Note: the PDK is modified. The flow below ran on IHP SG13G2 with a modified .lib file, in which the cells' delays, pin capacitances and power were randomly rescaled. The results are therefore not those of the original IHP SG13G2. The other PDK files (.lef, .gds, wire RC) are unchanged.

## src/rtl/vga_fill_engine.sv

```systemverilog
// rtl/vga_fill_engine.sv - rectangle-fill engine and write arbiter for the 80x60 VGA framebuffer
// Optional checkerboard colouring (COLOR2 register) is enabled by defining VGA_FILL_CHECKER_EN.
module vga_fill_engine #(
  parameter int unsigned FB_W         = 80,
  parameter int unsigned FB_H         = 60,
  parameter logic [7:0]  FILL_BASE_ID = 8'h94
) (
  input  logic        CLK,
  input  logic        RESET,
  input  logic [7:0]  PORT_ID,
  input  logic [7:0]  OUT_PORT,
  input  logic        IO_STRB,
  output logic [12:0] FB_WA,
  output logic [7:0]  FB_WD,
  output logic        FB_WE,
  output logic        BUSY,
  output logic        DONE
);

  localparam logic [7:0] ID_DIR_Y  = 8'h90;
  localparam logic [7:0] ID_DIR_X  = 8'h91;
  localparam logic [7:0] ID_DIR_WR = 8'h92;
  localparam logic [7:0] ID_X0     = FILL_BASE_ID;
  localparam logic [7:0] ID_Y0     = FILL_BASE_ID + 8'd1;
  localparam logic [7:0] ID_W      = FILL_BASE_ID + 8'd2;
  localparam logic [7:0] ID_H      = FILL_BASE_ID + 8'd3;
  localparam logic [7:0] ID_START  = FILL_BASE_ID + 8'd4;
  localparam logic [8:0] FB_W9     = 9'(FB_W);
  localparam logic [8:0] FB_H9     = 9'(FB_H);

  typedef enum logic [1:0] {S_IDLE, S_FILL, S_DONE} state_t;

  state_t      state_q, state_d;
  logic [5:0]  dir_y_q, dir_y_d;
  logic [6:0]  dir_x_q, dir_x_d;
  logic [7:0]  x0_q, x0_d, y0_q, y0_d, w_q, w_d, h_q, h_d;
  logic [7:0]  color_q, color_d;
  logic [8:0]  sx_q, sx_d, cx_q, cx_d, cy_q, cy_d, xe_q, xe_d, ye_q, ye_d;
  logic [12:0] fb_wa_q, fb_wa_d;
  logic [7:0]  fb_wd_q, fb_wd_d;
  logic        fb_we_q, fb_we_d, busy_q, busy_d, done_q, done_d;
  logic        dir_wr, start_req, pix_vis;
  logic [7:0]  pix_color;

`ifdef VGA_FILL_CHECKER_EN
  localparam logic [7:0] ID_COLOR2 = FILL_BASE_ID + 8'd5;
  logic [7:0] color2_q, color2_d;
  assign pix_color = (cx_q[0] ^ cy_q[0]) ? color2_q : color_q;
`else
  assign pix_color = color_q;
`endif

  assign dir_wr    = IO_STRB && (PORT_ID == ID_DIR_WR);
  assign start_req = IO_STRB && (PORT_ID == ID_START);
  assign pix_vis   = (cx_q < FB_W9) && (cy_q < FB_H9);

  // Programmable registers; the fill itself only reads them at start.
  always_comb begin
    dir_y_d = dir_y_q;
    dir_x_d = dir_x_q;
    x0_d    = x0_q;
    y0_d    = y0_q;
    w_d     = w_q;
    h_d     = h_q;
`ifdef VGA_FILL_CHECKER_EN
    color2_d = color2_q;
`endif
    if (IO_STRB) begin
      if (PORT_ID == ID_DIR_Y) dir_y_d = OUT_PORT[5:0];
      if (PORT_ID == ID_DIR_X) dir_x_d = OUT_PORT[6:0];
      if (PORT_ID == ID_X0)    x0_d    = OUT_PORT;
      if (PORT_ID == ID_Y0)    y0_d    = OUT_PORT;
      if (PORT_ID == ID_W)     w_d     = OUT_PORT;
      if (PORT_ID == ID_H)     h_d     = OUT_PORT;
`ifdef VGA_FILL_CHECKER_EN
      if (PORT_ID == ID_COLOR2) color2_d = OUT_PORT;
`endif
    end
  end

  always_comb begin
    state_d = state_q;
    color_d = color_q;
    sx_d    = sx_q;
    cx_d    = cx_q;
    cy_d    = cy_q;
    xe_d    = xe_q;
    ye_d    = ye_q;
    fb_we_d = 1'b0;
    fb_wa_d = fb_wa_q;
    fb_wd_d = fb_wd_q;
    done_d  = 1'b0;
    if (dir_wr) begin
      fb_we_d = 1'b1;
      fb_wa_d = {dir_y_q, dir_x_q};
      fb_wd_d = OUT_PORT;
    end
    case (state_q)
      S_IDLE: begin
        if (start_req) begin
          if ((w_q != 8'd0) && (h_q != 8'd0)) begin
            state_d = S_FILL;
            color_d = OUT_PORT;
            sx_d    = {1'b0, x0_q};
            cx_d    = {1'b0, x0_q};
            cy_d    = {1'b0, y0_q};
            xe_d    = {1'b0, x0_q} + {1'b0, w_q} - 9'd1;
            ye_d    = {1'b0, y0_q} + {1'b0, h_q} - 9'd1;
          end else begin
            done_d = 1'b1;
          end
        end
      end
      S_FILL: begin
        // A direct write steals the port; the scan position simply holds.
        if (!dir_wr) begin
          fb_we_d = pix_vis;
          fb_wa_d = {cy_q[5:0], cx_q[6:0]};
          fb_wd_d = pix_color;
          if (cx_q == xe_q) begin
            cx_d = sx_q;
            if (cy_q == ye_q) state_d = S_DONE;
            else              cy_d    = cy_q + 9'd1;
          end else begin
            cx_d = cx_q + 9'd1;
          end
        end
      end
      S_DONE: begin
        done_d  = 1'b1;
        state_d = S_IDLE;
      end
      default: state_d = S_IDLE;
    endcase
    busy_d = (state_d == S_FILL);
  end

  always_ff @(posedge CLK or posedge RESET) begin
    if (RESET) begin
      state_q <= S_IDLE;
      dir_y_q <= '0;
      dir_x_q <= '0;
      x0_q    <= '0;
      y0_q    <= '0;
      w_q     <= '0;
      h_q     <= '0;
      color_q <= '0;
      sx_q    <= '0;
      cx_q    <= '0;
      cy_q    <= '0;
      xe_q    <= '0;
      ye_q    <= '0;
      fb_wa_q <= '0;
      fb_wd_q <= '0;
      fb_we_q <= 1'b0;
      busy_q  <= 1'b0;
      done_q  <= 1'b0;
`ifdef VGA_FILL_CHECKER_EN
      color2_q <= '0;
`endif
    end else begin
      state_q <= state_d;
      dir_y_q <= dir_y_d;
      dir_x_q <= dir_x_d;
      x0_q    <= x0_d;
      y0_q    <= y0_d;
      w_q     <= w_d;
      h_q     <= h_d;
      color_q <= color_d;
      sx_q    <= sx_d;
      cx_q    <= cx_d;
      cy_q    <= cy_d;
      xe_q    <= xe_d;
      ye_q    <= ye_d;
      fb_wa_q <= fb_wa_d;
      fb_wd_q <= fb_wd_d;
      fb_we_q <= fb_we_d;
      busy_q  <= busy_d;
      done_q  <= done_d;
`ifdef VGA_FILL_CHECKER_EN
      color2_q <= color2_d;
`endif
    end
  end

  assign FB_WA = fb_wa_q;
  assign FB_WD = fb_wd_q;
  assign FB_WE = fb_we_q;
  assign BUSY  = busy_q;
  assign DONE  = done_q;

endmodule
```

## config.mk

```make
export PLATFORM = ihp-sg13g2
export DESIGN_NAME = vga_fill_engine
export DESIGN_NICKNAME = d
export VERILOG_FILES = /design/src/rtl/vga_fill_engine.sv
export SDC_FILE = /design/constraint.sdc
export NUM_CORES = 1
export LEC_CHECK = 0
export BUFFER_PORTS_ARGS = -buffer_cell sg13g2_buf_2
export CAP_MARGIN = 30
export CORE_MARGIN = 25
export CORE_UTILIZATION = 40
export DETAILED_ROUTE_END_ITERATION = 12
export GPL_ROUTABILITY_DRIVEN = 0
export LIB_FILES = /design/modified/sg13g2_stdcell_typ_1p20V_25C.lib
export SYNTH_ARGS = -nofsm -noshare
export SYNTH_HDL_FRONTEND = slang
export SYNTH_SLANG_ARGS = --single-unit
```

## constraint.sdc

```tcl
create_clock -name CLK -period 6.5 [get_ports CLK]
set_input_delay 0.975 -clock CLK [delete_from_list [all_inputs] [get_ports CLK]]
set_output_delay 0.975 -clock CLK [all_outputs]
set_load 0.03 [all_outputs]
```

## ihp-sg13g2_excerpts/config.mk

```make
# Some lines of ihp-sg13g2/config.mk
# The design's config.mk overrides what is set with ?=.
export DONT_USE_CELLS += \
sg13g2_lgcp_1 \
sg13g2_sighold \
sg13g2_slgcp_1 \
sg13g2_dfrbp_2
export MIN_ROUTING_LAYER    ?= Metal2
export MAX_ROUTING_LAYER    ?= Metal5
```

## ihp-sg13g2_excerpts/tech.lef

```lef
# Some lines of ihp-sg13g2/lef/sg13g2_tech.lef
LAYER Metal1
  TYPE ROUTING ;
  DIRECTION HORIZONTAL ;
  PITCH 0.42 ;
  WIDTH 0.16 ;
END Metal1
LAYER Metal2
  TYPE ROUTING ;
  DIRECTION VERTICAL ;
  PITCH 0.48 ;
  WIDTH 0.20 ;
END Metal2
LAYER Metal3
  TYPE ROUTING ;
  DIRECTION HORIZONTAL ;
  PITCH 0.42 ;
  WIDTH 0.20 ;
END Metal3
LAYER Metal4
  TYPE ROUTING ;
  DIRECTION VERTICAL ;
  PITCH 0.48 ;
  WIDTH 0.20 ;
END Metal4
LAYER Metal5
  TYPE ROUTING ;
  DIRECTION HORIZONTAL ;
  PITCH 0.42 ;
  WIDTH 0.20 ;
END Metal5
# Some lines of ihp-sg13g2/lef/sg13g2_stdcell.lef
SITE CoreSite
  CLASS CORE ;
  SIZE 0.48 BY 3.78 ;
END CoreSite
```

## ihp-sg13g2_excerpts/setRC.tcl

```tcl
# Some lines of ihp-sg13g2/setRC.tcl
# kohm/um and pF/um, for estimates until the routed wires are extracted.
set_layer_rc -layer Metal2 -resistance 2.53519E-03 -capacitance 1.69121E-04
set_layer_rc -layer Metal3 -resistance 1.54329E-03 -capacitance 1.82832E-04
set_layer_rc -layer Metal4 -resistance 6.31424E-04 -capacitance 1.66454E-04
set_layer_rc -layer Metal5 -resistance 6.84051E-04 -capacitance 8.57431E-05
set_wire_rc -signal -resistance 2.07259E-03 -capacitance 1.73072E-04
set_wire_rc -clock -resistance 2.48603E-03 -capacitance 1.44812E-04
```

## ihp-sg13g2_excerpts/modified/cells.lib

```liberty
/* Modified .lib (not the original IHP SG13G2 values) */
/* Excerpt of the modified library that the flow read. Cells: for some kinds of gate, the type with
   the most instances after synthesis (run 1). It also covers part of the worst setup path after
   layout (run 1). Delay tables are given for some arcs of that path, cut to the rows and columns
   near its slews and loads. Where several tables fit an arc's edges, the slowest sets its delay;
   tables that set no delay on this path are left out. The other tables are samples, cut to their
   first index points. Everything else is left out. */
/* /design/modified/sg13g2_stdcell_typ_1p20V_25C.lib (modified) */
library (sg13g2_stdcell_typ_1p20V_25C) {
  delay_model : table_lookup;
  capacitive_load_unit (1,pf);
  leakage_power_unit : "1pW";
  time_unit : "1ns";
  voltage_unit : "1V";
  input_threshold_pct_fall : 50;
  input_threshold_pct_rise : 50;
  nom_voltage : 1.2;
  output_threshold_pct_fall : 50;
  output_threshold_pct_rise : 50;
  slew_lower_threshold_pct_fall : 20;
  slew_lower_threshold_pct_rise : 20;
  slew_upper_threshold_pct_fall : 80;
  slew_upper_threshold_pct_rise : 80;
  power_lut_template (POWER_7x7ds1) {
    variable_1 : input_transition_time;
    variable_2 : total_output_net_capacitance;
  }
  lu_table_template (TIMING_DELAY_7x7ds1) {
    variable_1 : input_net_transition;
    variable_2 : total_output_net_capacitance;
  }
  power_lut_template (passive_POWER_7x1ds1) {
    variable_1 : input_transition_time;
  }
  cell (sg13g2_a21o_1) {
    area : 12.7008;
    pin (X) {
      direction : "output";
      function : "((A1*A2)+B1)";
      timing () {
        related_pin : "B1";
        timing_sense : positive_unate;
        timing_type : combinational;
        when : "(A1 * !A2)";
        cell_fall (TIMING_DELAY_7x7ds1) {
          index_1 ("0.0186, 0.0966");
          index_2 ("0.001, 0.0234");
          values ( \
            "0.117182, 0.201179", \
            "0.159315, 0.243796" \
          );
        }
      }
    }
    pin (A1) {
      direction : "input";
      capacitance : 0.00320674;
      rise_capacitance : 0.00319778;
      fall_capacitance : 0.00321572;
    }
    pin (A2) {
      direction : "input";
      capacitance : 0.00331266;
      rise_capacitance : 0.00336464;
      fall_capacitance : 0.00326067;
    }
    pin (B1) {
      direction : "input";
      capacitance : 0.00310532;
      rise_capacitance : 0.00318123;
      fall_capacitance : 0.00302943;
    }
  }
  cell (sg13g2_a21oi_1) {
    area : 9.072;
    cell_leakage_power : 218.651;
    pin (Y) {
      direction : "output";
      function : "!((A1*A2)+B1)";
      internal_power () {
        related_pin : "B1";
        rise_power (POWER_7x7ds1) {
          index_1 ("0.0186, 0.0966, 0.174");
          index_2 ("0.001, 0.0234, 0.039");
          values ( \
            "0.00262369, 0.00314717, 0.00309888", \
            "0.00255414, 0.00285601, 0.0029122", \
            "0.00273431, 0.00276645, 0.00283607" \
          );
        }
      }
    }
    pin (A1) {
      direction : "input";
      capacitance : 0.00355643;
      rise_capacitance : 0.00352339;
      fall_capacitance : 0.00358947;
    }
    pin (A2) {
      direction : "input";
      capacitance : 0.0035984;
      rise_capacitance : 0.00365307;
      fall_capacitance : 0.00354373;
    }
    pin (B1) {
      direction : "input";
      capacitance : 0.00339638;
      rise_capacitance : 0.00347958;
      fall_capacitance : 0.00331319;
    }
  }
  cell (sg13g2_and2_1) {
    area : 9.072;
    cell_leakage_power : 287.605;
    pin (X) {
      direction : "output";
      function : "(A*B)";
      timing () {
        related_pin : "A";
        timing_sense : positive_unate;
        timing_type : combinational;
        cell_rise (TIMING_DELAY_7x7ds1) {
          index_1 ("0.0186, 0.0966, 0.174");
          index_2 ("0.001, 0.0234, 0.039");
          values ( \
            "0.0709383, 0.144538, 0.1913", \
            "0.105381, 0.180022, 0.226703", \
            "0.127984, 0.203509, 0.250431" \
          );
        }
      }
    }
    pin (A) {
      direction : "input";
      capacitance : 0.00241543;
      rise_capacitance : 0.00241715;
      fall_capacitance : 0.0024137;
    }
    pin (B) {
      direction : "input";
      capacitance : 0.00240931;
      rise_capacitance : 0.00246002;
      fall_capacitance : 0.0023586;
    }
  }
  cell (sg13g2_buf_1) {
    area : 7.2576;
    cell_leakage_power : 185.333;
    pin (X) {
      direction : "output";
      function : "A";
      timing () {
        related_pin : "A";
        timing_sense : positive_unate;
        timing_type : combinational;
        cell_fall (TIMING_DELAY_7x7ds1) {
          index_1 ("0.174, 0.3294, 0.6408");
          index_2 ("0.001, 0.0234, 0.039");
          values ( \
            "0.154969, 0.240292, 0.291827", \
            "0.195106, 0.286046, 0.337441", \
            "0.247945, 0.34879, 0.400237" \
          );
        }
      }
    }
    pin (A) {
      direction : "input";
      capacitance : 0.00303294;
      rise_capacitance : 0.00307226;
      fall_capacitance : 0.00299363;
    }
  }
  cell (sg13g2_buf_2) {
    area : 9.072;
    pin (X) {
      direction : "output";
      function : "A";
      timing () {
        related_pin : "A";
        timing_sense : positive_unate;
        timing_type : combinational;
        cell_fall (TIMING_DELAY_7x7ds1) {
          index_1 ("0.0186, 0.0966, 0.174");
          index_2 ("0.001, 0.0468, 0.078");
          values ( \
            "0.0897401, 0.180175, 0.231828", \
            "0.143073, 0.235419, 0.287197", \
            "0.178138, 0.273283, 0.325286" \
          );
        }
      }
    }
    pin (A) {
      direction : "input";
      capacitance : 0.00350981;
      rise_capacitance : 0.00356842;
      fall_capacitance : 0.0034512;
    }
  }
  cell (sg13g2_dfrbpq_1) {
    area : 48.9888;
    cell_leakage_power : 770.879;
    pin (Q) {
      direction : "output";
      function : "IQ";
      timing () {
        related_pin : "CLK";
        timing_sense : non_unate;
        timing_type : rising_edge;
        cell_rise (TIMING_DELAY_7x7ds1) {
          index_1 ("0.0186, 0.0966, 0.174");
          index_2 ("0.001, 0.0234");
          values ( \
            "0.196953, 0.279161", \
            "0.244293, 0.327225", \
            "0.276636, 0.359415" \
          );
        }
      }
    }
    pin (CLK) {
      direction : "input";
      capacitance : 0.00326822;
      rise_capacitance : 0.00350383;
      fall_capacitance : 0.00299334;
      internal_power () {
        rise_power (passive_POWER_7x1ds1) {
          index_1 ("0.0186, 0.0966");
          values ( \
            "0.0107154, 0.0103407" \
          );
        }
      }
    }
    pin (D) {
      direction : "input";
      capacitance : 0.00167515;
      rise_capacitance : 0.00166325;
      fall_capacitance : 0.00168707;
    }
    pin (RESET_B) {
      direction : "input";
      capacitance : 0.00600226;
      rise_capacitance : 0.00601398;
      fall_capacitance : 0.00599249;
    }
    ff (IQ,IQN) {
      clear : "RESET_B'";
      clocked_on : "CLK";
      next_state : "D";
    }
  }
  cell (sg13g2_inv_1) {
    area : 5.4432;
    cell_leakage_power : 99.5451;
    pin (Y) {
      direction : "output";
      function : "!(A)";
      timing () {
        related_pin : "A";
        timing_sense : negative_unate;
        timing_type : combinational;
        cell_rise (TIMING_DELAY_7x7ds1) {
          index_1 ("0.0966, 0.174, 0.3294");
          index_2 ("0.0234, 0.039, 0.0648");
          values ( \
            "0.215271, 0.291258, 0.412277", \
            "0.272141, 0.356991, 0.483261", \
            "0.360117, 0.46714, 0.613979" \
          );
        }
      }
    }
    pin (A) {
      direction : "input";
      capacitance : 0.00260938;
      rise_capacitance : 0.00265647;
      fall_capacitance : 0.0025623;
    }
  }
  cell (sg13g2_mux2_1) {
    area : 18.144;
    cell_leakage_power : 495.141;
    pin (X) {
      direction : "output";
      function : "(!S*A0)+(S*A1)";
      timing () {
        related_pin : "A0";
        timing_sense : positive_unate;
        timing_type : combinational;
        cell_rise (TIMING_DELAY_7x7ds1) {
          index_1 ("0.0186, 0.0966, 0.174");
          index_2 ("0.001, 0.0234");
          values ( \
            "0.0824283, 0.156109", \
            "0.119481, 0.193509", \
            "0.144695, 0.219655" \
          );
        }
      }
      internal_power () {
        related_pin : "S";
        rise_power (POWER_7x7ds1) {
          index_1 ("0.0186, 0.0966, 0.174");
          index_2 ("0.001, 0.0234");
          values ( \
            "0.0125259, 0.0130512", \
            "0.0123999, 0.0128985", \
            "0.0123568, 0.0127577" \
          );
        }
      }
    }
    pin (A0) {
      direction : "input";
      capacitance : 0.00364252;
      rise_capacitance : 0.00369814;
      fall_capacitance : 0.00358688;
    }
    pin (A1) {
      direction : "input";
      capacitance : 0.00377884;
      rise_capacitance : 0.00383424;
      fall_capacitance : 0.00372344;
    }
    pin (S) {
      direction : "input";
      capacitance : 0.00661591;
      rise_capacitance : 0.00667653;
      fall_capacitance : 0.00655528;
    }
  }
  cell (sg13g2_nand2_1) {
    area : 7.2576;
    cell_leakage_power : 76.3709;
    pin (Y) {
      direction : "output";
      function : "!(A*B)";
    }
    pin (A) {
      direction : "input";
      capacitance : 0.00314566;
      rise_capacitance : 0.00319113;
      fall_capacitance : 0.0031002;
    }
    pin (B) {
      direction : "input";
      capacitance : 0.00324615;
      rise_capacitance : 0.00337467;
      fall_capacitance : 0.00311762;
    }
  }
  cell (sg13g2_nand3_1) {
    area : 9.072;
    pin (Y) {
      direction : "output";
      function : "!(A*B*C)";
      timing () {
        related_pin : "C";
        timing_sense : negative_unate;
        timing_type : combinational;
        cell_rise (TIMING_DELAY_7x7ds1) {
          index_1 ("0.0186, 0.0966");
          index_2 ("0.001, 0.0234");
          values ( \
            "0.0379778, 0.116032", \
            "0.0747219, 0.168906" \
          );
        }
      }
    }
    pin (A) {
      direction : "input";
      capacitance : 0.00313895;
      rise_capacitance : 0.00317816;
      fall_capacitance : 0.00309974;
    }
    pin (B) {
      direction : "input";
      capacitance : 0.00328034;
      rise_capacitance : 0.00339525;
      fall_capacitance : 0.00316544;
    }
    pin (C) {
      direction : "input";
      capacitance : 0.0032473;
      rise_capacitance : 0.00337927;
      fall_capacitance : 0.00311532;
    }
  }
  cell (sg13g2_nand4_1) {
    area : 10.8864;
    pin (Y) {
      direction : "output";
      function : "!(A*B*C*D)";
      timing () {
        related_pin : "C";
        timing_sense : negative_unate;
        timing_type : combinational;
        cell_fall (TIMING_DELAY_7x7ds1) {
          index_1 ("0.0966, 0.174, 0.3294");
          index_2 ("0.0234, 0.039, 0.0648");
          values ( \
            "0.347393, 0.496131, 0.741586", \
            "0.378936, 0.528513, 0.774056", \
            "0.435589, 0.589943, 0.837673" \
          );
        }
      }
    }
    pin (A) {
      direction : "input";
      capacitance : 0.00312942;
      rise_capacitance : 0.00316369;
      fall_capacitance : 0.00309514;
    }
    pin (B) {
      direction : "input";
      capacitance : 0.00328127;
      rise_capacitance : 0.00338661;
      fall_capacitance : 0.00317592;
    }
    pin (C) {
      direction : "input";
      capacitance : 0.00330169;
      rise_capacitance : 0.00342088;
      fall_capacitance : 0.00318249;
    }
    pin (D) {
      direction : "input";
      capacitance : 0.00326928;
      rise_capacitance : 0.00340218;
      fall_capacitance : 0.00313639;
    }
  }
  cell (sg13g2_nor2_1) {
    area : 7.2576;
    cell_leakage_power : 87.0697;
    pin (Y) {
      direction : "output";
      function : "!(A+B)";
    }
    pin (A) {
      direction : "input";
      capacitance : 0.0040137;
      rise_capacitance : 0.00397608;
      fall_capacitance : 0.00405132;
    }
    pin (B) {
      direction : "input";
      capacitance : 0.00385316;
      rise_capacitance : 0.00395046;
      fall_capacitance : 0.00375585;
    }
  }
  cell (sg13g2_nor4_2) {
    area : 21.7728;
    pin (Y) {
      direction : "output";
      function : "!(A+B+C+D)";
      timing () {
        related_pin : "B";
        timing_sense : negative_unate;
        timing_type : combinational;
        cell_rise (TIMING_DELAY_7x7ds1) {
          index_1 ("0.174, 0.3294, 0.6408");
          index_2 ("0.001, 0.0468");
          values ( \
            "0.185355, 0.536428", \
            "0.213794, 0.586759", \
            "0.248107, 0.676309" \
          );
        }
      }
    }
    pin (A) {
      direction : "input";
      capacitance : 0.00760172;
      rise_capacitance : 0.0075139;
      fall_capacitance : 0.00768953;
    }
    pin (B) {
      direction : "input";
      capacitance : 0.00754665;
      rise_capacitance : 0.00752375;
      fall_capacitance : 0.00756954;
    }
    pin (C) {
      direction : "input";
      capacitance : 0.00748712;
      rise_capacitance : 0.0075242;
      fall_capacitance : 0.00745004;
    }
    pin (D) {
      direction : "input";
      capacitance : 0.00730484;
      rise_capacitance : 0.00754866;
      fall_capacitance : 0.00706102;
    }
  }
  cell (sg13g2_o21ai_1) {
    area : 9.072;
    cell_leakage_power : 181.095;
    pin (Y) {
      direction : "output";
      function : "!((A1+A2)*B1)";
      timing () {
        related_pin : "A1";
        timing_sense : negative_unate;
        timing_type : combinational;
        cell_rise (TIMING_DELAY_7x7ds1) {
          index_1 ("0.0186, 0.0966");
          index_2 ("0.001, 0.0234");
          values ( \
            "0.0782046, 0.261644", \
            "0.111558, 0.299557" \
          );
        }
      }
    }
    pin (A1) {
      direction : "input";
      capacitance : 0.00330412;
      rise_capacitance : 0.0033949;
      fall_capacitance : 0.00321334;
    }
    pin (A2) {
      direction : "input";
      capacitance : 0.00327379;
      rise_capacitance : 0.00345699;
      fall_capacitance : 0.00309059;
    }
    pin (B1) {
      direction : "input";
      capacitance : 0.00314544;
      rise_capacitance : 0.00323363;
      fall_capacitance : 0.00305725;
    }
  }
  cell (sg13g2_or2_1) {
    area : 9.072;
    cell_leakage_power : 127.533;
    pin (X) {
      direction : "output";
      function : "(A+B)";
      timing () {
        related_pin : "A";
        timing_sense : positive_unate;
        timing_type : combinational;
        cell_rise (TIMING_DELAY_7x7ds1) {
          index_1 ("0.0186, 0.0966");
          index_2 ("0.001, 0.0234, 0.039");
          values ( \
            "0.062567, 0.135799, 0.184009", \
            "0.103819, 0.177631, 0.225901" \
          );
        }
      }
    }
    pin (A) {
      direction : "input";
      capacitance : 0.00229594;
      rise_capacitance : 0.00228715;
      fall_capacitance : 0.00230472;
    }
    pin (B) {
      direction : "input";
      capacitance : 0.00213632;
      rise_capacitance : 0.00218453;
      fall_capacitance : 0.0020881;
    }
  }
  cell (sg13g2_xnor2_1) {
    area : 14.5152;
    cell_leakage_power : 336.947;
    pin (Y) {
      direction : "output";
      function : "!(A^B)";
      timing () {
        related_pin : "A";
        timing_sense : non_unate;
        timing_type : combinational;
        cell_rise (TIMING_DELAY_7x7ds1) {
          index_1 ("0.0186, 0.0966, 0.174");
          index_2 ("0.001, 0.0234");
          values ( \
            "0.0930173, 0.31877", \
            "0.140114, 0.373777", \
            "0.169371, 0.421288" \
          );
        }
      }
    }
    pin (A) {
      direction : "input";
      capacitance : 0.00680237;
      rise_capacitance : 0.00684253;
      fall_capacitance : 0.00676221;
    }
    pin (B) {
      direction : "input";
      capacitance : 0.00615686;
      rise_capacitance : 0.00618263;
      fall_capacitance : 0.00613108;
    }
  }
}
```

(results with the modified .lib)
### Yosys cells after proc, flatten, opt, wreduce, memory -nomap -nowiden

Index checks and enable logic that the tools add are counted.

* $add $sub $neg: 6
* magnitude comparators: 2
* eq/ne operators: 18
* muxes and demuxes: 29
* reductions and logical operators: 17

Operators with widths (count)
* $mux W9: 9
* $eq A8 B8 Y1 const B: 8
* $mux W13: 3
* $pmux W9 S2: 2
* $mux W8: 3
* $add A8 B8 Y9: 2
* $add A9 B1 Y9 const B: 2
* $eq A9 B9 Y1: 2
* $sub A9 B1 Y9 const B: 2
* $reduce_bool A8 Y1: 2
* $reduce_and A2 Y1: 6
* $mux W2: 5
* $ne A2 B2 Y1 const B: 5
* $lt A9 B6 Y1 const B: 1
* $lt A9 B7 Y1 const B: 1
* $reduce_and A6 Y1: 1
* $mux W1: 5
* $eq A2 B1 Y1 const B: 2
* $logic_and A1 B1 Y1: 4
* $pmux W2 S2: 1
* $reduce_and A4 Y1: 1
* $reduce_and A3 Y1: 1
* $eq A2 B2 Y1 const B: 1
* $logic_not A2 Y1: 1
* other kinds (2): 2

* flip-flop bits (word level): 123
* input port bits: 19

### Longest topological paths before layout

Gate-level depths: netlist (run 1).

* word-level depth: 6
* depth in mapped cells: 12
* depth with buffers taken out: 7

### Least setup slack after synthesis (run 1)

OpenSTA, ideal clock, no wires.

* kind: input to register
* start point: input port PORT_ID[6]
* end point: register cy_q[0]
* arrival time: 2.545 ns
* data required time: 6.313 ns
* setup slack: 3.768 ns
* stages: 10
* buffers on the path: 4
* cells stage by stage: nand3b_1 > nor4_2 > a21o_2 > buf_8 > nand2_2 > buf_8 > and2_2 > buf_8 > buf_16 > a221oi_1

* longest elaborated chain between the ends: 4
* elaborated cells between the ends (all ways): 7
* classes of those cells: eq/ne (4); reduce/logical (3)

Ends and longest elaborated chain
* start, declared: line 10 `input logic [7:0] PORT_ID,`
* $eq A8 B8 Y1 (on tied branches): line 54, 53
* $logic_and A1 B1 Y1 (on tied branches): line 54, 53
* $ne A2 B2 Y1 (no line)
* $reduce_and A6 Y1 (no line) (*)
* end signal, assigned: line 172 `cy_q <= cy_d;`
* end, declared: line 38 `logic [8:0] sx_q, sx_d, cx_q, cx_d, cy_q, cy_d, xe_q, xe_d, ye_q, ye_d;`

Mark *: on every way between the ends. The rest lies on a longest branch, timed or not.
A chain may end at the register's enable or synchronous reset.

### Worst setup path after layout (run 1)

* start point: input port PORT_ID[6]
* end point: register xe_q[6]

* longest elaborated chain between the ends: 3

Ends and longest elaborated chain
* $eq A8 B8 Y1: line 54 `assign start_req = IO_STRB && (PORT_ID == ID_START);`
* $logic_and A1 B1 Y1: line 54
* $reduce_and A3 Y1 (no line)
* end signal, assigned: line 151 `xe_q <= '0;`
* end signal, assigned: line 173 `xe_q <= xe_d;`
* end, declared: line 38

Every way passes these cells.

### Use of the excerpt's cells after synthesis (run 1)

Instances and area
* dfrbpq_1: count 122, total area 5976.6 um^2
* nor2_1: count 75, total area 544.3 um^2
* a21oi_1: count 64, total area 580.6 um^2
* mux2_1: count 59, total area 1070.5 um^2
* nand2_1: count 52, total area 377.4 um^2
* o21ai_1: count 44, total area 399.2 um^2
* buf_1: count 39, total area 283.0 um^2
* xnor2_1: count 34, total area 493.5 um^2
* and2_1: count 27, total area 244.9 um^2
* nand3_1: count 19, total area 172.4 um^2
* inv_1: count 17, total area 92.5 um^2
* nand4_1: count 11, total area 119.8 um^2
* a21o_1: count 10, total area 127.0 um^2
* buf_2: count 9, total area 81.6 um^2
* or2_1: count 8, total area 72.6 um^2
* nor4_2: count 3, total area 65.3 um^2
* types not in the excerpt (19): count 101, total area 1273.4 um^2
* total: count 694, total area 11974.7 um^2

### Worst setup path after layout (run 1), arc by arc

Loads are pin plus wire capacitance. Wire resistance can move a delay away from a plain table lookup.

* kind: input to register
* arrival at the input port: 0.9750 ns

Arcs
* buf_2: pins A->X, transitions fall->fall, input wire delay 0.0000 ns, input slew 0.0001 ns, fanout 1, load capacitance 0.0042 pF, arc delay 0.0834 ns, arrival at the output 1.0585 ns
* nand3b_1: pins A_N->Y, transitions fall->fall, input wire delay 0.0000 ns, input slew 0.0287 ns, fanout 3, load capacitance 0.0209 pF, arc delay 0.2455 ns, arrival at the output 1.3040 ns
* nor4_2: pins B->Y, transitions fall->rise, input wire delay 0.0001 ns, input slew 0.2361 ns, fanout 2, load capacitance 0.0185 pF, arc delay 0.3342 ns, arrival at the output 1.6382 ns
* nand4_1: pins C->Y, transitions rise->fall, input wire delay 0.0004 ns, input slew 0.2724 ns, fanout 8, load capacitance 0.0336 pF, arc delay 0.5149 ns, arrival at the output 2.1536 ns
* buf_1: pins A->X, transitions fall->fall, input wire delay 0.0004 ns, input slew 0.4802 ns, fanout 7, load capacitance 0.0315 pF, arc delay 0.3430 ns, arrival at the output 2.4969 ns
* inv_1: pins A->Y, transitions fall->rise, input wire delay 0.0005 ns, input slew 0.1586 ns, fanout 6, load capacitance 0.0343 pF, arc delay 0.3185 ns, arrival at the output 2.8158 ns
* buf_1: pins A->X, transitions rise->rise, input wire delay 0.0003 ns, input slew 0.2720 ns, fanout 6, load capacitance 0.0322 pF, arc delay 0.3163 ns, arrival at the output 3.1324 ns
* nand2_1: pins A->Y, transitions rise->fall, input wire delay 0.0003 ns, input slew 0.2024 ns, fanout 1, load capacitance 0.0040 pF, arc delay 0.1069 ns, arrival at the output 3.2396 ns
* a21o_1: pins B1->X, transitions fall->fall, input wire delay 0.0000 ns, input slew 0.0789 ns, fanout 1, load capacitance 0.0043 pF, arc delay 0.1623 ns, arrival at the output 3.4020 ns
* nand3_1: pins C->Y, transitions fall->rise, input wire delay 0.0000 ns, input slew 0.0416 ns, fanout 1, load capacitance 0.0023 pF, arc delay 0.0535 ns, arrival at the output 3.4556 ns

* arrival time: 3.4556 ns
* data required time: 6.9870 ns
* setup slack: 3.5314 ns

(results with the modified .lib)
==> results of run 1 <==
power by group:
| part | internal [W] | switching [W] |
|---|---|---|
| Clock | 0.000666 | 0.000344 |
| Sequential | 0.00105 | 0.0000564 |
| Combinational | 0.0000892 | 0.000127 |
per-stage QoR:
step,cells,instance area [µm²]
finish,787,13800
global route,787,13800
CTS,787,13800
detailed placement,732,12200
global placement,732,12200
floorplan,694,12000
critical path, cell delays in order:
cell and delay [ns]:
buf_2 0.08, nand3b_1 0.25, nor4_2 0.33, nand4_1 0.51, buf_1 0.34, inv_1 0.32
buf_1 0.32, nand2_1 0.11, a21o_1 0.16, nand3_1 0.05
metal layers:
metal	up-vias	part of all wire
Metal1	2666	-
Metal5	-	0.00084
Metal2	2473	0.53
Metal3	149	0.43
Metal4	4	0.038
cell usage in the layout (no fill, tap or decap), drive strengths merged:
cell type  netlist  final
nor4            13     13
a21oi           66     66
or3              1      1
xor2            20     20
nand3b           4      4
a22oi            9      9
and4             1      1
a21o            11     11
mux2            59     59
o21ai           44     44
nor3            13     13
buf             55    148
inv             17     17
xnor2           34     34
and3             1      1
nor2b            8      8
nand2b           9      9
and2            28     28
nand3           19     19
nor2            75     75
or4              2      2
nand2           53     53
or2              8      8
nand4           11     11
dfrbpq         122    122
a221oi          11     11
final timing paths:
check	end	slack [ns]	cells after the start
max	xe_q[6]	3.53	10
min	sx_q[0]	0.38	2
max reg2reg	cy_q[0]	3.87	8
min reg2reg	sx_q[0]	0.38	2
max in group asynchronous	dir_y_q[4]	4.27	5
min in group asynchronous	color_q[2]	0.83	2
cell families (layout without fill, tap and decap cells):
kind of cell              count (synthesis)  after routing  share of synthesized area
DFF                                     122            122                      0.499
buffers and inverters                    72            165                     0.0515
AOI/OAI and AO/OA                       141            141                      0.118
xor gates and xnor gates                 54             54                     0.0655
muxes                                    59             59                     0.0894
and+or+nand+nor                         246            246                      0.177
sequential cells by signal (all words and copies together), names as in the netlist, 6 cells and up:
register and cells:
xe_q 9, FB_WD 8, cx_q 9, x0_q 8, dir_x_q 7, h_q 8
FB_WA 13, w_q 8, ye_q 9, y0_q 8, color_q 8, dir_y_q 6
sx_q 8, cy_q 9
final cells by class:
| type | count | area [µm²] |
|---|---|---|
| sequential | 122 | 5980 |
| inverter | 17 | 92.5 |
| clock buffer | 55 | 1560 |
| timing repair buffer | 93 | 751 |
| fill | 1654 | 15600 |
| multi-input combinational | 500 | 5380 |
==> impl_metrics.yaml, run 1 <==
worst_setup_path:
  critPathKind: "input pin to flip-flop"
  crit_path_end_kind: "flip-flop"
  start_kind: "input pin"
  cp_max_fo: 8
  critPathLaunch: "PORT_ID[6]"
  worst_ep_arrival_time_ns: 3.46
  crit_required_ns: 6.99
  r2r-start: "cx_q[5]"
outcome:
  status: "finished with violations"
  violations: "max-fanout violations"
sta:
  setup_viol: 0
  max_freq_mhz: 337
  rsz0062_at_grt: "no"
  min_period_ns: 2.97
  fin_skew_ns: 0.00867
  hold_violations: 0
  maxSlewViolCount: 0
  tns_ns: 0
  tightest_slew_ns: 0.894
  worst_slack_ns: 3.53
  holdWs_ns: 0.378
  relSlewSlack: 0.643
  drv_fanout: 1
  timing.final.crit_share: 0.457
die:
  die_h_um: 223
  initial_core_util: 0.409
  die_area_mm2: 0.0497
  core_mm2: 0.0293
  die_x_um: 223
  fp-row-count: 45
  io_pins: 43
  n_tap_cell: 0
grt:
  grt_pass1_wl_um: 37000
  grtUsagemetal3: 0.101
  grt_start_max_net_pins: 17
  grtUsagemetal2: 0.167
  top_usage_layer: "Metal2"
  grt-ovfl-total: 0
  grtUsagemetal4: 0.000984
  grt_pass1_vias: 5330
  antenna_found_initial: 0
  globalRouteTotalUtil: 0.0652
cts:
  cts_setup_buffers: 0
  tritoncts: "done"
  ctsResizeCount: 0
  clockBufferDepth: 3
  cts.sinks: 122
  cts_made_buffers: 49
  htree_levels: 5
  clk_latency_ns: 0.65
  path_clk_slew_ns: 0.04
  root_buffer: "buf_8"
  cts-hold-fix-buffers: 0
power_and_ir_drop:
  ir_drop_uv: 3840
  power_leakage_nw: 1590
  powerDensity_mw_per_mm2: 170
  power_w: 0.00233
detailed_routing:
  vias: 5292
  via_per_inst: 6.72
  drtAntennaViolNets: 0
  remaining_drc_errors: 0
  first_pass_iters: 5
  route.metal3.wl_um: 10300
  wl_per_cell_um: 30.2
  wl_metal2_um: 12500
  routed_wirelength_um: 23800
  metal4_length_um: 912
  drt_iter0_markers: 232
cells_and_area:
  final_nets: 802
  area_growth_syn_to_layout_pct: 14.9
  fin_util: 0.469
  drive_gt1_frac: 0.133
  diodes: 0
run:
  cap_violations: 0
yosys:
  synth_area_leaders: "dfrbpq_1, mux2_1, a21oi_1, nor2_1, xnor2_1"
  ys.warnings.count: 1
  synth_flop_cell: "dfrbpq_1"
  netlist.area_leader.share: 0.499
  synth_commonest_cells: "dfrbpq_1, nor2_1, a21oi_1"
  ys_ff_latch: 122
  yosysSeqAreaShare: 0.499
  synth_cell_types: 35
  syn_inst: 694
  synth.most_common_cell: "dfrbpq_1"
  syn-cell-area_mm2: 0.0120
  syn-num-nets: 713
  synth_top_cell_by_area: "dfrbpq_1"
  syn_avg_cell_area_um2: 17.3
placed_design:
  io_buffer_count: 42
  pre_cts_slack_ns: 2.91
  dpl.hpwl_um: 17700
min_path:
  worstHoldPathType: "flip-flop to flip-flop"
  min_from: "sx_q[0]"
Power figures use the tool's default switching activity.
==> inputs of run 2 (changes only) <==
Clock period 6.5 ns to 2.5 ns, I/O delays scaled along.
(results with the modified .lib)
==> run 2 against run 1 <==
Against the previous run:
- the flow still finishes with violations (max-fanout violations)
- routed wire length increased by 1.3%
- non-clock buffer count increased by 23
- combinational power increased to 2.9 times the previous value
- core utilization increased by 0.82 points
- die area unchanged
- critical endpoint is now ye_q[6]
- largest cell class unchanged
- highest routed layer unchanged
==> impl_metrics.yaml, run 2 (synthesis results as in run 1) <==
grt:
  grt-ovfl-total: 0
  grt_start_max_net_pins: 17
  antenna_found_initial: 0
  grt_pass1_vias: 5536
  globalRouteTotalUtil: 0.0663
  grt_pass1_wl_um: 37800
detailed_routing:
  drtAntennaViolNets: 0
  wl_metal2_um: 12700
  wl_per_cell_um: 29.7
  vias: 5323
  drt_iter0_markers: 284
  via_per_inst: 6.57
  route.metal3.wl_um: 10500
  metal4_length_um: 815
  remaining_drc_errors: 0
  first_pass_iters: 4
  routed_wirelength_um: 24100
outcome:
  violations: "max-fanout violations"
  status: "finished with violations"
die:
  core_mm2: 0.0293
  io_pins: 43
  die_h_um: 223
  fp-row-count: 45
  initial_core_util: 0.409
  die_x_um: 223
  n_tap_cell: 0
  die_area_mm2: 0.0497
power_and_ir_drop:
  powerDensity_mw_per_mm2: 434
  power_w: 0.00608
  ir_drop_uv: 5360
  power_leakage_nw: 1560
cts:
  clk_latency_ns: 0.65
  tritoncts: "done"
  path_clk_slew_ns: 0.04
  root_buffer: "buf_8"
  clockBufferDepth: 3
  ctsResizeCount: 0
  cts_made_buffers: 49
  cts.sinks: 122
  cts-hold-fix-buffers: 0
  cts_setup_buffers: 0
  htree_levels: 5
sta:
  drv_fanout: 1
  timing.final.crit_share: 0.897
  holdWs_ns: 0.0883
  tightest_slew_ns: 0.537
  fin_skew_ns: 0.00458
  setup_viol: 0
  max_freq_mhz: 446
  hold_violations: 0
  rsz0062_at_grt: "no"
  min_period_ns: 2.24
  relSlewSlack: 0.786
  maxSlewViolCount: 0
min_path:
  worstHoldPathType: "input pin to flip-flop"
  min_to: "w_q[7]"
  min_from: "OUT_PORT[7]"
  whs_path_depth: 2
cells_and_area:
  final_cell_mix: "dfrbpq_1, nor2_1, a21oi_1"
  fin_util: 0.478
  mostFrequentLayoutCell: "dfrbpq_1"
  final_nets: 825
  final_area_mm2: 0.0140
  drive_gt1_frac: 0.152
  area_growth_syn_to_layout_pct: 16.9
  fill_cells: 1699
  diodes: 0
  largest_reg_flops: 13
worst_setup_path:
  r2r_slack_ns: 0.26
  start_kind: "flip-flop"
  cp_max_fo: 5
  r2r-end: "ye_q[6]"
  crit_path_end_kind: "flip-flop"
  reg2reg_depth: 7
  crit_required_ns: 3.00
  worst_ep_arrival_time_ns: 2.74
  r2r-start: "h_q[0]"
  critPathKind: "flip-flop to flip-flop"
placed_design:
  io_buffer_count: 42
  placedInstanceArea_mm2: 0.0124
  dpl.hpwl_um: 18200
run:
  cap_violations: 0
[run 2: area by class of cell]
cell class | instances | area [µm²] | share of cell area
inverter | 17 | 98.0 | 0.00700
sequential | 122 | 5980 | 0.427
timing repair buffer | 116 | 987 | 0.0705
clock buffer | 55 | 1560 | 0.111
multi-input combinational | 500 | 5380 | 0.384
[run 2: worst max path at each step]
stage	start	end
global placement	PORT_ID[6]	xe_q[2]
finish	h_q[0]	ye_q[6]
detailed placement	PORT_ID[6]	ye_q[0]
global route	cx_q[8]	cy_q[0]
CTS	cx_q[8]	cy_q[0]
floorplan	PORT_ID[6]	cy_q[0]
[run 2: power by group]
part	switching, W	internal [W]
Sequential	0.0000978	0.00273
Clock	0.000895	0.00173
Combinational	0.000383	0.000244
[run 2: stage by stage]
step | std cells | TNS [ns] | setup WS, ns
global placement | 754 | 0 | 0.224
detailed placement | 755 | -0.0919 | -0.0352
floorplan | 694 | 0 | 0.368
finish | 810 | 0 | 0.258
CTS | 810 | 0 | 0.265
global route | 810 | 0 | 0.0760
[run 2: layer usage]
layer | track usage | vias up | share of wire
Metal4 | 0.000716 | 3 | 0.034
Metal1 | - | 2714 | -
Metal5 | 0 | - | 0.0014
Metal2 | 0.168 | 2487 | 0.53
Metal3 | 0.104 | 119 | 0.44
[run 2: worst max-delay path: stages (launching register included)]
cell	delay, ns
dfrbpq_1	0.30
nor4_2	0.26
nand2_1	0.24
nor4_1	0.49
a221oi_1	0.24
o21ai_1	0.12
xnor2_1	0.26
mux2_1	0.17
==> inputs of run 3 (changes only) <==
Settings changed: ABC_AREA from default to 1, CORE_UTILIZATION 40 to 43, CTS_CLUSTER_SIZE from default to 7.
(results with the modified .lib)
==> run 3 against run 2 <==
Against the previous run:
- the run still ends with max-fanout violations unresolved
- critical endpoint is now xe_q[7]
- worst setup slack got worse by 0.029 ns
- largest power group unchanged
- die area down 10%
- core utilization rose by 5.2 points
- sequential power is 4% lower
- critical path depth grew 7
- worst hold slack better by 0.072 ns
- synthesized cell count increased by 7.1%
==> impl_metrics.yaml, run 3 <==
placed_design:
  pre_cts_slack_ns: 0.0183
  placedCellCount: 827
  io_buffer_count: 42
  dpl.hpwl_um: 17400
die:
  io_pins: 43
  initial_core_util: 0.438
  core_mm2: 0.0255
  n_tap_cell: 0
  fp-row-count: 42
  die_area_mm2: 0.0447
  die_x_um: 211
  die_h_um: 211
yosys:
  ys_ff_latch: 122
  synth_top_cell_by_area: "dfrbpq_1"
  yosysSeqAreaShare: 0.534
  ys.warnings.count: 1
  synth_flop_cell: "dfrbpq_1"
  synth_commonest_cells: "nand2_1, dfrbpq_1, o21ai_1"
  synth.most_common_cell: "nand2_1"
  synth_cell_types: 32
  syn-cell-area_mm2: 0.0112
  synth_area_leaders: "dfrbpq_1, nand2_1, o21ai_1, inv_1, xnor2_1"
  syn_avg_cell_area_um2: 15.1
  syn_inst: 743
  syn-num-nets: 762
  netlist.area_leader.share: 0.534
detailed_routing:
  drt_iter0_markers: 252
  remaining_drc_errors: 0
  wl_per_cell_um: 25.4
  first_pass_iters: 4
  drtAntennaViolNets: 0
  routed_wirelength_um: 22600
  vias: 5412
  via_per_inst: 6.08
cells_and_area:
  diodes: 0
  final_nets: 905
  final_cells: 890
  mostFrequentLayoutCell: "nand2_1"
  final_cell_mix: "nand2_1, dfrbpq_1, o21ai_1"
  area_growth_syn_to_layout_pct: 20.8
  largest_reg_flops: 13
  drive_gt1_frac: 0.129
sta:
  drv_fanout: 1
  worst_slack_ns: 0.229
  relSlewSlack: 0.821
  max_freq_mhz: 440
  fin_skew_ns: 0.00832
  timing.final.crit_share: 0.909
  rsz0062_at_grt: "no"
  hold_violations: 0
  tightest_slew_ns: 0.450
  tns_ns: 0
  setup_viol: 0
  maxSlewViolCount: 0
  min_period_ns: 2.27
min_path:
  worstHoldPathType: "input pin to flip-flop"
cts:
  root_buffer: "buf_8"
  cts_made_buffers: 49
  cts.sinks: 122
  tritoncts: "done"
  path_clk_slew_ns: 0.04
  clk_latency_ns: 0.66
  clockBufferDepth: 3
  htree_levels: 5
grt:
  grt-ovfl-total: 0
  grt_pass1_vias: 5389
  grt_pass1_wl_um: 36000
  globalRouteTotalUtil: 0.0695
  grt_start_max_net_pins: 17
  antenna_found_initial: 0
worst_setup_path:
  cp_max_fo: 4
  crit_path_end_kind: "flip-flop"
  critPathKind: "flip-flop to flip-flop"
  start_kind: "flip-flop"
  worst_ep_arrival_time_ns: 2.75
  crit_required_ns: 2.98
power_and_ir_drop:
  power_leakage_nw: 1220
  powerDensity_mw_per_mm2: 425
  power_w: 0.00575
  ir_drop_uv: 5470
outcome:
  violations: "max-fanout violations"
  status: "finished with violations"
run:
  cap_violations: 0
-- run 3: changes by cell type in the layout (fill, tap and decap cells not counted), sizes merged, moves of 19 or more --
cell,change
o21ai,+77
mux2,-58
nand2,+167
nor2,-37
a21oi,-47
and2,-19
inv,+53
-- run 3: cell type report --
type                    instances  area (µm²)
fillers                      1460       12000
repair buffers                119        1010
clock buffers                  55        1560
flip-flops and latches        122        5980
inverters                      70         399
multi-input cells             524        4580
-- run 3: worst max-delay path: stages (launching register included) --
cell and delay, ns:
dfrbpq_1 0.30, inv_1 0.13, nand2_1 0.14, nand2_1 0.13, xor2_1 0.26, nand2_1 0.10, nand2_1 0.12, nand2_1 0.07
nand2_1 0.11, nand2_1 0.09, nand2_1 0.11, nand2_1 0.09, nand2_1 0.12, xnor2_1 0.21, o21ai_1 0.14
-- run 3: cell families (layout without fill, tap and decap cells) --
kind of cell	count (synthesis)	after routing	share of synthesized area
xor gates and xnor gates	36	36	0.0467
DFF	122	122	0.534
buffers and inverters	97	244	0.0568
AOI/OAI and AO/OA	158	158	0.132
and+or+nand+nor	329	329	0.228
muxes	1	1	0.00162
-- run 3: report_power, final --
| part | internal (W) | switching (W) | total, W |
|---|---|---|---|
| clock | 0.00173 | 0.000899 | 0.00263 |
| sequential | 0.00265 | 0.0000600 | 0.00271 |
| combinational | 0.000141 | 0.000269 | 0.000409 |
-- run 3: timing repair --
action                     CTS  global route
hold endpoints to repair     6             0
setup endpoints to repair    0            20
setup buffers                0             2
hold buffers                 6             0
gates resized for setup      0             3
-- run 3: path summary, 6_finish.rpt --
kind	from	to	slack, ns	depth (start not counted)
setup / recovery	x0_q[3]	xe_q[7]	0.23	14
hold / removal	PORT_ID[2]	dir_y_q[0]	0.16	4
setup reg to reg	x0_q[3]	xe_q[7]	0.23	14
hold reg to reg	dir_y_q[3]	dir_y_q[3]	0.38	2
max in group asynchronous	RESET	FB_WA[0]	1.51	4
min in group asynchronous	RESET	x0_q[1]	0.32	3
-- run 3: metal layers --
layer | global-route usage | routed length, µm
Metal5 | 0 | 0
Metal4 | 0 | 735
Metal3 | 0.111 | 9970
Metal2 | 0.173 | 11900
-- run 3: stage by stage --
step | instance area [µm²] | hold WS (ns) | utilization
5_1_grt | 13500 | 0.147 | 0.530
6_report | 13500 | 0.160 | 0.530
3_3_place_gp | 11800 | 0.360 | 0.464
4_1_cts | 13500 | 0.112 | 0.529
2_1_floorplan | 11200 | 0.342 | -
3_5_place_dp | 11800 | 0.362 | 0.464
